### config.mk
export PLATFORM = asap7
export DESIGN_NAME = detector_moore
export DESIGN_NICKNAME = d
export VERILOG_FILES = /design/src/rtl/detector_moore_pkg.sv /design/src/rtl/detector_moore.sv
export SDC_FILE = /design/constraint.sdc
export NUM_CORES = 1
export LEC_CHECK = 0
export BUFFER_PORTS_ARGS = -buffer_cell BUFx2_ASAP7_75t_R
export CAP_MARGIN = 15
export CORE_AREA = 2 2 6.1 6.3
export CORNER = BC
export CTS_CLUSTER_SIZE = 28
export DETAILED_ROUTE_END_ITERATION = 16
export DIE_AREA = 0 0 8.1 8.3
export GPL_ROUTABILITY_DRIVEN = 0
export PLACE_DENSITY = 0.41
export SLEW_MARGIN = 20
export SYNTH_ARGS = -nofsm -noshare
export SYNTH_HDL_FRONTEND = slang
export SYNTH_SLANG_ARGS = --single-unit
### constraint.sdc
# times in ps, capacitances in fF
create_clock -name clk -period 100 [get_ports clk]
set_input_delay 5 -clock clk [delete_from_list [all_inputs] [get_ports clk]]
set_output_delay 5 -clock clk [all_outputs]
set_load 2 [all_outputs]
### src/rtl/detector_moore_pkg.sv
// rtl/detector_moore_pkg.sv - state type and width for the 1110 Moore detector
package detector_moore_pkg;

    localparam int STATE_W = 3;

    typedef enum logic [STATE_W-1:0] {
        S0 = 3'd0,
        S1 = 3'd1,
        S2 = 3'd2,
        S3 = 3'd3,
        S4 = 3'd4
    } state_t;

endpackage

### src/rtl/detector_moore.sv
// rtl/detector_moore.sv - Moore FSM flagging every (overlapping) 1110 in a serial stream
module detector_moore
    import detector_moore_pkg::*;
(
    input  logic clk,
    input  logic rst,
    input  logic x,
    output logic detected
);

    state_t state_q;
    state_t state_d;

    always_ff @(posedge clk or posedge rst) begin
        if (rst) begin
            state_q <= S0;
        end else begin
            state_q <= state_d;
        end
    end

    always_comb begin
        state_d = S0;
        case (state_q)
            S0:      state_d = x ? S1 : S0;
            S1:      state_d = x ? S2 : S0;
            S2:      state_d = x ? S3 : S0;
            // Any run of three or more ones parks here until the closing zero.
            S3:      state_d = x ? S3 : S4;
            S4:      state_d = x ? S1 : S0;
            default: state_d = S0;
        endcase
    end

    assign detected = (state_q == S4);

endmodule

### asap7_excerpts/config.mk
# From asap7/config.mk (excerpt)
# A value set with ?= is a default, which the design's own settings replace.
export DONT_USE_CELLS          = *x1p*_ASAP7* *xp*_ASAP7*
export DONT_USE_CELLS          += SDF* ICG*
export PLACE_DENSITY ?= 0.60
export MIN_ROUTING_LAYER       ?= M2
export MIN_CLK_ROUTING_LAYER   ?= M4
export MAX_ROUTING_LAYER       ?= M7
### asap7_excerpts/tech.lef
# From asap7/lef/asap7_tech_1x_201209.lef (excerpt)
LAYER M1
  TYPE ROUTING ;
  DIRECTION VERTICAL ;
  PITCH 0.036 ;
  WIDTH 0.018 ;
END M1
LAYER M2
  TYPE ROUTING ;
  DIRECTION HORIZONTAL ;
  WIDTH 0.018 ;
  PITCH 0.045 0.036 ;
END M2
LAYER M3
  TYPE ROUTING ;
  DIRECTION VERTICAL ;
  PITCH 0.036 ;
  WIDTH 0.018 ;
END M3
LAYER M4
  TYPE ROUTING ;
  DIRECTION HORIZONTAL ;
  PITCH 0.048 ;
  WIDTH 0.024 ;
END M4
LAYER M5
  TYPE ROUTING ;
  DIRECTION VERTICAL ;
  PITCH 0.048 ;
  WIDTH 0.024 ;
END M5
LAYER M6
  TYPE ROUTING ;
  DIRECTION HORIZONTAL ;
  PITCH 0.064 ;
  WIDTH 0.032 ;
END M6
LAYER M7
  TYPE ROUTING ;
  DIRECTION VERTICAL ;
  PITCH 0.064 ;
  WIDTH 0.032 ;
  TYPE ROUTING ;
  DIRECTION VERTICAL ;
END M7
# From asap7/lef/asap7sc7p5t_28_R_1x_220121a.lef (excerpt)
SITE asap7sc7p5t
  CLASS CORE ;
  SIZE 0.054 BY 0.270 ;
END asap7sc7p5t
### asap7_excerpts/setRC.tcl
# From asap7/setRC.tcl (excerpt)
# kohm/um and fF/um, for estimates until the routed wires are extracted.
set_layer_rc -layer M2 -resistance 4.62311E-02 -capacitance 1.84542E-01
set_layer_rc -layer M3 -resistance 3.63251E-02 -capacitance 1.53955E-01
set_layer_rc -layer M4 -resistance 2.03083E-02 -capacitance 1.89434E-01
set_layer_rc -layer M5 -resistance 1.93005E-02 -capacitance 1.71593E-01
set_layer_rc -layer M6 -resistance 1.18619E-02 -capacitance 1.76146E-01
set_layer_rc -layer M7 -resistance 1.25311E-02 -capacitance 1.47030E-01
set_wire_rc -signal -resistance 3.23151E-02 -capacitance 1.73323E-01
set_wire_rc -clock -resistance 5.13971E-02 -capacitance 1.44549E-01
### asap7_excerpts/cells.lib
/* Parts of the Liberty data used for synthesis and timing (excerpt, values as in the source).
   Cells: for some kinds of gate, the type with the most instances after synthesis (run 1). Some
   cells of the worst setup path after synthesis (run 1) are included. Delay tables are given for
   some arcs of that path, cut to the rows and columns near its slews and loads. Further tables are
   examples, with their first few index points only. Units and nominal conditions, the same in each
   file, are given once. Everything else is left out. */
/* asap7/lib/NLDM/asap7sc7p5t_INVBUF_RVT_FF_nldm_220122.lib.gz */
library (asap7sc7p5t_INVBUF_RVT_FF_nldm_211120) {
  delay_model : table_lookup;
  capacitive_load_unit (1,ff);
  leakage_power_unit : "1pW";
  time_unit : "1ps";
  voltage_unit : "1V";
  nom_temperature : 0;
  nom_voltage : 0.77;
  operating_conditions (PVT_0P77V_0C) {
    process : 1;
    temperature : 0;
    voltage : 0.77;
  }
  cell (INVx2_ASAP7_75t_R) {
    area : 0.05832;
    leakage_power () {
      value : 65.2324;
    }
    pin (Y) {
      direction : output;
      function : "!A";
    }
    pin (A) {
      direction : input;
      capacitance : 1.32045;
    }
  }
}
/* asap7/lib/NLDM/asap7sc7p5t_SIMPLE_RVT_FF_nldm_211120.lib.gz */
library (asap7sc7p5t_SIMPLE_RVT_FF_nldm_250407) {
  lu_table_template (delay_template_7x7) {
    variable_1 : input_net_transition;
    variable_2 : total_output_net_capacitance;
  }
  power_lut_template (power_template_7x7) {
    variable_1 : input_transition_time;
    variable_2 : total_output_net_capacitance;
  }
  cell (AND2x4_ASAP7_75t_R) {
    area : 0.1458;
    cell_leakage_power : 182.783;
    leakage_power () {
      value : 182.783;
    }
    pin (Y) {
      direction : output;
      function : "(A * B)";
      internal_power () {
        related_pin : "B";
        rise_power (power_template_7x7) {
          index_1 ("5, 10, 20");
          index_2 ("2.88, 5.76, 11.52");
          values ( \
            "1.10926, 1.14669, 1.18366", \
            "1.09288, 1.12869, 1.16705", \
            "1.07387, 1.09858, 1.12949" \
          );
        }
      }
    }
    pin (A) {
      direction : input;
      capacitance : 1.12829;
    }
    pin (B) {
      direction : input;
      capacitance : 1.0873;
    }
  }
  cell (AND3x2_ASAP7_75t_R) {
    area : 0.10206;
    pin (Y) {
      direction : output;
      function : "(A * B * C)";
      timing () {
        related_pin : "C";
        timing_sense : positive_unate;
        timing_type : combinational;
        cell_rise (delay_template_7x7) {
          index_1 ("10, 20, 40");
          index_2 ("1.44, 2.88, 5.76");
          values ( \
            "21.5565, 24.4839, 29.3456", \
            "22.8341, 25.763, 30.6164", \
            "24.8464, 27.8319, 32.7705" \
          );
        }
      }
    }
    pin (A) {
      direction : input;
      capacitance : 0.654126;
    }
    pin (B) {
      direction : input;
      capacitance : 0.612335;
    }
    pin (C) {
      direction : input;
      capacitance : 0.645518;
    }
  }
  cell (NAND2x2_ASAP7_75t_R) {
    area : 0.1458;
    cell_leakage_power : 146.047;
    leakage_power () {
      value : 146.047;
    }
    pin (Y) {
      direction : output;
      function : "(!A) + (!B)";
      timing () {
        related_pin : "A";
        timing_sense : negative_unate;
        timing_type : combinational;
        cell_rise (delay_template_7x7) {
          index_1 ("10, 20, 40");
          index_2 ("2.88, 5.76");
          values ( \
            "11.3785, 15.3199", \
            "14.6549, 18.7669", \
            "19.5022, 24.8643" \
          );
        }
      }
    }
    pin (A) {
      direction : input;
      capacitance : 2.09909;
    }
    pin (B) {
      direction : input;
      capacitance : 2.22176;
    }
  }
}
/* asap7/lib/NLDM/asap7sc7p5t_SEQ_RVT_FF_nldm_220123.lib */
library (asap7sc7p5t_SEQ_RVT_FF_nldm_220123) {
  lu_table_template (delay_template_7x7) {
    variable_1 : input_net_transition;
    variable_2 : total_output_net_capacitance;
  }
  power_lut_template (passive_power_template_7x1) {
    variable_1 : input_transition_time;
  }
  cell (DFFASRHQNx1_ASAP7_75t_R) {
    area : 0.37908;
    leakage_power () {
      value : 190.671;
    }
    pin (QN) {
      direction : output;
      function : "IQN";
      timing () {
        related_pin : "CLK";
        timing_sense : non_unate;
        timing_type : rising_edge;
        cell_fall (delay_template_7x7) {
          index_1 ("5, 10");
          index_2 ("1.44, 2.88, 5.76, 11.52");
          values ( \
            "40.4407, 46.7566, 56.3899, 71.9257", \
            "41.9779, 48.2945, 57.9249, 73.4601" \
          );
        }
      }
    }
    pin (CLK) {
      direction : input;
      capacitance : 0.503152;
      internal_power () {
        when : "(!D * !RESETN * !SETN * !QN)";
        rise_power (passive_power_template_7x1) {
          index_1 ("5, 10");
          values ( \
            "0.3345, 0.32966" \
          );
        }
      }
    }
    pin (D) {
      direction : input;
      capacitance : 0.623429;
    }
    pin (RESETN) {
      direction : input;
      capacitance : 0.802909;
    }
    pin (SETN) {
      direction : input;
      capacitance : 1.16446;
    }
    ff (IQN,IQNN) {
      clear : "!SETN";
      clocked_on : "CLK";
      next_state : "!D";
      preset : "!RESETN";
    }
  }
}
# Use of the excerpt's cells after synthesis (run 1)
[synth_cell_usage]
columns = ["lib_cell", "count", "area_um2"]
rows = [
  ["DFFASRHQNx1", 3, 1.137],
  ["INVx2", 2, 0.117],
  ["AND2x4", 1, 0.146],
  ["NAND2x2", 1, 0.146],
  ["AND3x2", 1, 0.102],
  ["other types (5)", 5, 0.394],
  ["total", 13, 2.041],
]

# Worst setup path after synthesis (run 1), arc by arc
# Ideal clock, no wire load.
[synth_path_start]
path_kind = "reg-to-reg"
launch_clk_at_ps = 0.0
[synth_path_arcs]
columns = ["lib_cell", "pins", "edge_in_out", "input_slew_ps", "fanout", "load_fF", "arc_delay_ps", "out_arrival_ps"]
rows = [
  ["DFFASRHQNx1", "CLK -> QN", "rise -> fall", 0.0, 3, 3.73, 48.1, 48.1],
  ["NAND2x2", "A -> Y", "fall -> rise", 30.9, 3, 3.13, 17.7, 65.8],
  ["AND3x2", "C -> Y", "rise -> rise", 19.8, 1, 0.62, 21.2, 86.9],
]
[synth_capture]
arrival_time_ps = 86.9
t_required_ps = 85.2
slack_ps = -1.7

==> results.tsv, run 1 <==
metric	value	unit
whs	4.11	ps
syn_avg_cell_area	0.157	um^2
critical-path-max-stage-delay	47	ps
rsz0062_at_grt	true	
hpwlAfterDp	30.5	um
ys_seq_area_share	55.7	%
fp.dieW	8.10	um
clock_latency	25	ps
grt_max_degree	4	
h-tree-depth	1	
yosys.area_share.simple	28.6	%
status	finished with violations	
critPathBufInv	1	
tritoncts	built	
power_frac_comb	22.2	%
via_per_inst	2.55	
vias	148	
netlist_instances	13	
worst_setup_path_start_kind	flop	
io_pins	4	
yosys_warnings	1	
p_int	109	uW
overflow	0	
maxCapViolations	0	
swShare	27.5	%
clk_pin_slew_worst_paths	7	ps
worst_setup_path_end_kind	primary output	
clockPowerShare	49.7	%
path_max_fanout	2	
reg_top3	state_q x3	
final-max-slew-violation-count	0	
start_util	12.6	%
synth_area	2.04	um^2
top_register	state_q	
die-area	67.2	um^2
crit_family	flip-flops	
num_rows	15	
critPathKind	reg2out	
fin_ws	-13.7	ps
core-area	16.2	um^2
p_per_area	37500	mW/mm^2
cts_buffers	3	
wl_per_cell	0.621	um
tightest_slew	28.9	ps
synth_comb_area_leader	simple AND/OR/NAND/NOR gates	
grt_usage	0.887	%
violations	setup timing	
r2r_setup_slack	-12	ps
grt_pass1_wl	61	um
largest_reg_flops	3	
finalCritPeriodShare	114	%
irDropWorstVdd	4590	uV
r2r-start	state_q[1]$_DFF_PP0_	
clockBufferDepth	2	
clock.fmax	8790	MHz
ant_nets	0	
worstSetupPathDepth	3	
worst_ep_arrival_time	109	ps
fin_setup_tns	-43.4	ps
antennaDiodeCount	0	
setup-violations-final	4	
dr.pass1.iters	2	
synth-adder-area-share	0	%
cts_sinks	3	
drive_gt1_share	64.3	%
die_y	8.30	um
fin_crit	114	ps
crit_required	95	ps
cp-startpoint	state_q[0]$_DFF_PP0_	
r2r_cells	3	
skew	0.745	ps
wirelength	36	um
grt_pass1_vias	167	
cp_slowest_cell	DFFASRHQNx1	
hold_viol_final	0	
dpl_worst_slack	-3.16	ps
syn_to_final_growth	96.4	%
reg2reg_to	state_q[2]$_DFF_PP0_	
power	150	uW
p_leak	0.00177	uW
relSlewSlack	91.0	%
power_switching	41.3	uW
ys_types	10	
finalNetCount	32	
drc	0	
cp_cell_sequence	NAND2x2 > NOR2x1 > BUFx3	
synth_compound_area_share	5.71	%
cts_root_buf	BUFx2	
synthXorXnorAreaFrac	0	%
seq_power_share	28.1	%
dr.first_iter.drc_count	5	
synth-seq-cells	3	
hold_class	in2async	
io_buffers	3	
## cell usage after synthesis (all sizes together)
| master | instances | area [um^2] |
|---|---|---|
| NOR2 | 1 | 0.0875 |
| AND3 | 1 | 0.102 |
| OR4 | 1 | 0.102 |
| TIEHI | 1 | 0.0437 |
| DFFASRHQN | 3 | 1.14 |
| INV | 3 | 0.160 |
| OAI21 | 1 | 0.117 |
| AND2 | 1 | 0.146 |
| NAND2 | 1 | 0.146 |
## worst register-to-register path, delay by kind of cell (launching register included)
| kind | cells | stage delay [ps] |
|---|---|---|
| buf+inv | 2 | 26 |
| flops | 1 | 48 |
| simple gates | 1 | 25 |
## power groups by stage
stage                     Combinational, uW  Sequential, uW  Clock (uW)
final                                  33.3            42.3        74.7
after global routing                   34.9            42.4        79.7
after CTS                              33.1            42.3        76.6
after detailed placement               22.7            43.5           0
after global placement                 22.3            43.3           0
after floorplan                        17.8            43.4           0
## layout make-up
class                      instances  area (um^2)
inverter                           3        0.160
tie                                3        0.131
clock buffer                       4        0.292
tap                               30        0.875
fill                              79         12.2
sequential                         3         1.14
timing repair buffer               9        0.714
multi-input combinational          6        0.700
## stage by stage
stage	cell area [um^2]	std cells	utilization, %
6_report	4.01	58	24.8
5_1_grt	4.01	58	24.8
4_1_cts	4.01	58	24.8
3_5_place_dp	3.31	49	20.5
3_3_place_gp	3.31	49	20.5
2_1_floorplan	2.13	15	-
## timing repair
item | CTS | global route
endpoints found under the setup margin | 4 | 4
pin swaps | 4 | 1
hold buffers | 3 | 0
endpoints found under the hold margin | 6 | 0
resized for setup | 1 | 0
setup buffers | 2 | 0
## routing by layer
layer	GRT usage, %	vias to the layer above	wire length [um]
M1	-	65	-
M2	1.40	69	14
M3	1.21	12	14
M4	1.20	2	6
M5	0.747	0	1
M6	0	0	0
M7	0	-	0
## worst max path at each step
| stage | to |
|---|---|
| after floorplan | state_q[2]$_DFF_PP0_ |
| after global placement | state_q[1]$_DFF_PP0_ |
| after detailed placement | state_q[1]$_DFF_PP0_ |
| after CTS | detected |
| after global routing | detected |
| final | detected |
## layout by cell type (no fill, tap or decap), types with 2 or more instances in the layout
cell | Yosys | final
BUFx2 | 0 | 9
BUFx3 | 0 | 4
DFFASRHQNx1 | 3 | 3
INVx2 | 2 | 2
TIEHIx1 | 1 | 3
## cell families (layout without fill, tap and decap cells)
| group | after synthesis | after routing |
|---|---|---|
| DFF | 3 | 3 |
| other | 1 | 3 |
| AOI/OAI and AO/OA | 1 | 1 |
| buffers and inverters | 3 | 16 |
| and+or+nand+nor | 5 | 5 |
Note: power is estimated with default switching activity, not from simulation.
==> run 2, diff against run 1 <==
SKIP_CTS_REPAIR_TIMING = 1   (was unset)
==> run 2 against run 1 <==
The flow still finishes with violations (setup timing). Critical path type unchanged. Sequential power up 0.9%. Clock skew grew 0.073 ps. Via count grew 9.5%. Total power is 2.0% lower. Largest power group unchanged. Critical path depth unchanged. Die area unchanged. Critical endpoint unchanged. Clock power is 1% higher. First-iteration DRC count decreased by 100%. Non-clock buffer count decreased by 1. Routed wire length is 8.3% higher. Fmax down 5.1%.
==> results.tsv, run 2 (synthesis gave the netlist of run 1 again) <==
metric	value	unit	change
status	finished with violations		unchanged
violations	setup timing		unchanged
worst_setup_path_start_kind	flop		unchanged
wirelength	39	um	was 36 um
whs	3.74	ps	was 4.11 ps
clock.fmax	8350	MHz	was 8790 MHz
drive_gt1_share	63.0	%	was 64.3%
skew	0.818	ps	was 0.745 ps
die_y	8.30	um	unchanged
tightest_slew	32.8	ps	was 28.9 ps
via_per_inst	2.84		was 2.55
fp.dieW	8.10	um	unchanged
maxCapViolations	0		unchanged
hold_viol_final	0		unchanged
num_rows	15		unchanged
cts_root_buf	BUFx2		unchanged
io_buffers	3		unchanged
relSlewSlack	89.8	%	was 91.0%
wl_m3	15	um	was 14 um
top_register	state_q		unchanged
crit_required	95	ps	about the same
fin_cells	57		was 58
p_leak	0.00171	uW	was 0.00177 uW
power	147	uW	was 150 uW
wl_m4	7	um	was 6 um
finalCritPeriodShare	120	%	was 114%
finalNetCount	31		was 32
grt_pass1_wl	57	um	was 61 um
hold_class	in2async		unchanged
antennaDiodeCount	0		unchanged
grt_usage	0.846	%	was 0.887%
largest_reg_flops	3		unchanged
dr.first_iter.drc_count	0		was 5
die-area	67.2	um^2	unchanged
dr.pass1.iters	1		was 2
worst_setup_path_end_kind	primary output		unchanged
overflow	0		unchanged
vias	162		was 148
h-tree-depth	1		unchanged
core-area	16.2	um^2	unchanged
layout_commonest_cell	BUFx2		unchanged
drc	0		unchanged
reg_top3	state_q x3		unchanged
grt_max_degree	4		unchanged
tritoncts	built		unchanged
rsz0062_at_grt	true		unchanged
fillCellCount	82		was 79
setup-violations-final	4		unchanged
p_per_area	37600	mW/mm^2	was 37,500 mW/mm^2
grt_pass1_vias	157		was 167
fin_crit	120	ps	was 114 ps
wl_per_cell	0.684	um	was 0.621 um
r2r_cells	3		unchanged
io_pins	4		unchanged
clock_latency	25	ps	about the same
start_util	12.6	%	unchanged
fin_ws	-19.8	ps	was -13.7 ps
final_cell_mix	BUFx2 (9), BUFx3 (3), DFFASRHQNx1 (3), TIEHIx1 (3), INVx2 (2)		was BUFx2 (9), BUFx3 (4), DFFASRHQNx1 (3), TIEHIx1 (3), INVx2 (2)
worst_ep_arrival_time	115	ps	was 109 ps
critPathKind	reg2out		unchanged
ant_nets	0		unchanged
dpl_worst_slack	-3.16	ps	unchanged
hpwlAfterDp	30.5	um	unchanged
path_max_fanout	3		was 2
irDropWorstVdd	3890	uV	was 4590 uV
clk_pin_slew_worst_paths	7	ps	about the same
clockBufferDepth	2		unchanged
placed_cells	49		unchanged
cts_sinks	3		unchanged
final-max-slew-violation-count	0		unchanged
wl_m2	14	um	unchanged
syn_to_final_growth	92.2	%	was 96.4%
cts_buffers	3		unchanged
-- run 2: final timing paths --
| kind | start | endpoint | slack [ps] |
|---|---|---|---|
| min reg2reg | state_q[1]$_DFF_PP0_ | state_q[2]$_DFF_PP0_ | 53 |
| min | rst | state_q[0]$_DFF_PP0_ | 4 |
| max | state_q[1]$_DFF_PP0_ | detected | -20 |
| max in group asynchronous | rst | state_q[1]$_DFF_PP0_ | 86 |
| min in group clk | x | state_q[0]$_DFF_PP0_ | 6 |
| max reg2reg | state_q[1]$_DFF_PP0_ | state_q[0]$_DFF_PP0_ | -7 |
-- run 2: worst max-delay path, stage by stage (launching register included) --
cell         delay [ps]
DFFASRHQNx1          50
NAND2x2              16
NOR2x1                9
BUFx3                14
-- run 2: where the power goes --
part           total [uW]  switching (uW)  leakage [uW]  internal [uW]
Combinational        28.8            12.7       0.00121           16.1
Clock                75.8            23.7      0.000174           52.1
Sequential           42.7            5.22      0.000323           37.5
Total                 147            41.6       0.00171            106
-- run 2: area by class of cell --
| cell class | instances | area (um^2) | share of cell area, % |
|---|---|---|---|
| Clock buffer | 4 | 0.292 | 7.43 |
| Inverter | 3 | 0.160 | 4.09 |
| Multi-Input combinational cell | 6 | 0.700 | 17.8 |
| Sequential cell | 3 | 1.14 | 29.0 |
| Tap cell | 30 | 0.875 | 22.3 |
| Tie cell | 3 | 0.131 | 3.35 |
| Timing Repair Buffer | 8 | 0.627 | 16.0 |
-- run 2: metrics by stage --
step	setup TNS (ps)	area [um^2]	utilization [%]
floorplan	-0.657	2.13	-
global placement	-3.87	3.31	20.5
detailed placement	-6.41	3.31	20.5
CTS	-33.4	3.60	22.3
global route	-41.5	3.92	24.2
finish	-30.4	3.92	24.2
-- run 2: routing by layer --
| layer | part of all wire [%] | vias up | track usage (%) |
|---|---|---|---|
| M7 | 0 | - | 0 |
| M6 | 0 | 0 | 0 |
| M5 | 2.6 | 0 | 0.747 |
| M4 | 18 | 4 | 1.38 |
| M3 | 38 | 16 | 1.02 |
| M2 | 36 | 79 | 1.24 |
| M1 | - | 63 | - |
==> run 3, diff against run 2 <==
ABC_AREA = 1   (was unset)
CTS_BUF_LIST = BUFx16f_ASAP7_75t_R   (was unset)
PLACE_DENSITY = 0.43   (was 0.41)
==> run 3 against run 2 <==
Global-route usage up 0.19 points. Utilization up 6.6 points. Combinational power up 42%. Via count down 1.9%. First-iteration DRC count up 2. The run still ends with setup timing unresolved. Non-clock buffer count up 1. Sequential power about the same. Critical endpoint unchanged. Clock skew down 0.31 ps. Cell count up 5.3%. Routed wire length up 2.6%.
==> results.tsv, run 3 <==
metric	value	unit	change
status	finished with violations		unchanged
violations	setup timing		unchanged
final-max-slew-violation-count	0		unchanged
whs	3.92	ps	was 3.74 ps
yosys_warnings	1		unchanged
cp_cell_sequence	NAND2x2 > NOR2x1 > BUFx3		unchanged
tritoncts	built		unchanged
yosys.area.top_type	DFFASRHQNx1		unchanged
final_cell_mix	BUFx2 (5), BUFx3 (4)		was BUFx2 (9), BUFx3 (3), DFFASRHQNx1 (3), TIEHIx1 (3), INVx2 (2)
grt_pass1_vias	161		was 157
synthTopCellsByCount	DFFASRHQNx1 (3), INVx1 (2), NAND2x2 (2)		was DFFASRHQNx1 (3), INVx2 (2)
clk_pin_slew_worst_paths	5	ps	was 7 ps
p_leak	0.00274	uW	was 0.00171 uW
antennaDiodeCount	0		unchanged
wl_m2	16	um	was 14 um
clock.fmax	8600	MHz	was 8350 MHz
num_rows	15		unchanged
crit_required	95	ps	about the same
drc	0		unchanged
worst_setup_path_end_kind	primary output		unchanged
cts_root_buf	BUFx16f		was BUFx2
grt_pass1_wl	68	um	was 57 um
synth_area	2.30	um^2	was 2.04 um^2
synth_async_sr_flop_share	100	%	unchanged
clock_latency	26	ps	was 25 ps
io_buffers	3		unchanged
io_pins	4		unchanged
synth_top_cell_area_share	49.4	%	was 55.7%
clockBufferDepth	2		unchanged
setup-violations-final	4		unchanged
vias	159		was 162
finalCritPeriodShare	116	%	was 120%
rsz0062_at_grt	true		unchanged
relSlewSlack	89.1	%	was 89.8%
start_util	14.2	%	was 12.6%
ys_types	11		was 10
irDropWorstVdd	10900	uV	was 3890 uV
syn_avg_cell_area	0.154	um^2	was 0.157 um^2
layout_commonest_cell	BUFx2		unchanged
cp_slowest_cell	DFFASRHQNx1		unchanged
p_per_area	81400	mW/mm^2	was 37,600 mW/mm^2
dr.first_iter.drc_count	2		was 0
fp.dieW	8.10	um	unchanged
drive_gt1_share	63.3	%	was 63.0%
h-tree-depth	1		unchanged
wirelength	40	um	was 39 um
yosys_most_used_dff	DFFASRHQNx1		unchanged
core-area	16.2	um^2	unchanged
syn_to_final_growth	116	%	was 92.2%
hpwlAfterDp	31.4	um	was 30.5 um
reg_top3	state_q x3		unchanged
fin_crit	116	ps	was 120 ps
fin_util	30.8	%	was 24.2%
finalNetCount	34		was 31
maxCapViolations	0		unchanged
largest_reg_flops	3		unchanged
routed.top_layer	M5		unchanged
critPathKind	reg2out		unchanged
ant_nets	0		unchanged
path_max_fanout	2		was 3
synth_most_common_cell	DFFASRHQNx1		unchanged
wl_per_cell	0.667	um	was 0.684 um
tightest_slew	34.8	ps	was 32.8 ps
netlist_instances	15		was 13
hold_class	in2async		unchanged
dr.pass1.iters	2		was 1
worst_setup_path_start_kind	flop		unchanged
grt_max_degree	4		unchanged
wl_m4	5	um	was 7 um
r2r_cells	4		was 3
die_y	8.30	um	unchanged
via_per_inst	2.65		was 2.84
cts_buffers	3		unchanged
synth_area_leaders	DFFASRHQNx1 (49%), NAND2x2 (13%), AND2x4 (6.3%), NOR2x2 (6.3%), AOI21x1 (5.1%)		was DFFASRHQNx1 (56%), AND2x4 (7.1%), NAND2x2 (7.1%), INVx2 (5.7%), OAI21x1 (5.7%)
synth-seq-cells	3		unchanged
top_register	state_q		unchanged
die-area	67.2	um^2	unchanged
wl_m3	14	um	was 15 um
skew	0.511	ps	was 0.818 ps
overflow	0		unchanged
hold_viol_final	0		unchanged
critical-path-max-stage-delay	46	ps	was 50 ps
ys_seq_area_share	49.4	%	was 55.7%
fin_ws	-16.3	ps	was -19.8 ps
grt_usage	1.03	%	was 0.846%
worst_ep_arrival_time	111	ps	was 115 ps
cts_sinks	3		unchanged
[run 3: cell types whose count changed in the layout (fill, tap and decap cells not counted), moves of 2 or more]
| cell | change |
|---|---|
| INVx1 | +2 |
| INVx2 | -2 |
| BUFx2 | -4 |
| BUFx16f | +3 |
[run 3: worst paths after layout]
check / to / from / slack [ps]
min in group clk: state_q[0]$_DFF_PP0_ / x / 4
max reg2reg: state_q[0]$_DFF_PP0_ / state_q[1]$_DFF_PP0_ / -6
min reg2reg: state_q[2]$_DFF_PP0_ / state_q[0]$_DFF_PP0_ / 58
max in group asynchronous: state_q[2]$_DFF_PP0_ / rst / 87
min: state_q[0]$_DFF_PP0_ / rst / 4
max: detected / state_q[0]$_DFF_PP0_ / -16
[run 3: logic make-up after synthesis]
family,synth area share (%)
AND/OR/NAND/NOR,36.7
flip-flops,49.4
buffers and inverters,6.96
AO/OA/AOI/OAI,5.06
other,1.90
[run 3: through the flow]
| step | cell area, um^2 | worst slack [ps] | cells | total power, uW | TNS (ps) |
|---|---|---|---|---|---|
| CTS | 4.58 | -27.7 | 55 | 399 | -27.7 |
| detailed placement | 3.57 | 0.244 | 51 | 74.4 | 0 |
| finish | 4.99 | -16.3 | 60 | 406 | -28.4 |
| floorplan | 2.39 | 1.73 | 17 | 65.9 | 0 |
| global placement | 3.57 | 1.50 | 51 | 73.7 | 0 |
| global route | 4.99 | -19.8 | 60 | 417 | -40.1 |
[run 3: where the power goes]
group	switching [uW]	internal [uW]	total [uW]
Clock	48.1	274	322
Sequential	5.14	37.4	42.6
Combinational	18.1	22.9	41.0
Total	71.4	334	406
[run 3: cell type report]
| class | count | area (um^2) |
|---|---|---|
| Timing Repair Buffer | 9 | 0.714 |
| Tie cell | 3 | 0.131 |
| Inverter | 3 | 0.160 |
| Sequential cell | 3 | 1.14 |
| Clock buffer | 3 | 0.962 |
| Clock inverter | 1 | 0.0437 |
| Multi-Input combinational cell | 8 | 0.962 |
| Fill cell | 86 | 11.2 |
| Tap cell | 30 | 0.875 |
[run 3: routing by layer]
| metal | vias to the layer above | track usage (%) |
|---|---|---|
| M4 | 5 | 1.20 |
| M5 | 0 | 1.31 |
| M3 | 9 | 1.11 |
| M2 | 77 | 1.76 |
| M6 | 0 | 0 |
| M7 | - | 0 |
| M1 | 68 | - |
[run 3: critical path: cells and delay by family, from the launching register on]
| kind | cells | cell delay [ps] |
|---|---|---|
| flops | 1 | 46 |
| buf+inv | 1 | 16 |
| simple gates | 2 | 23 |
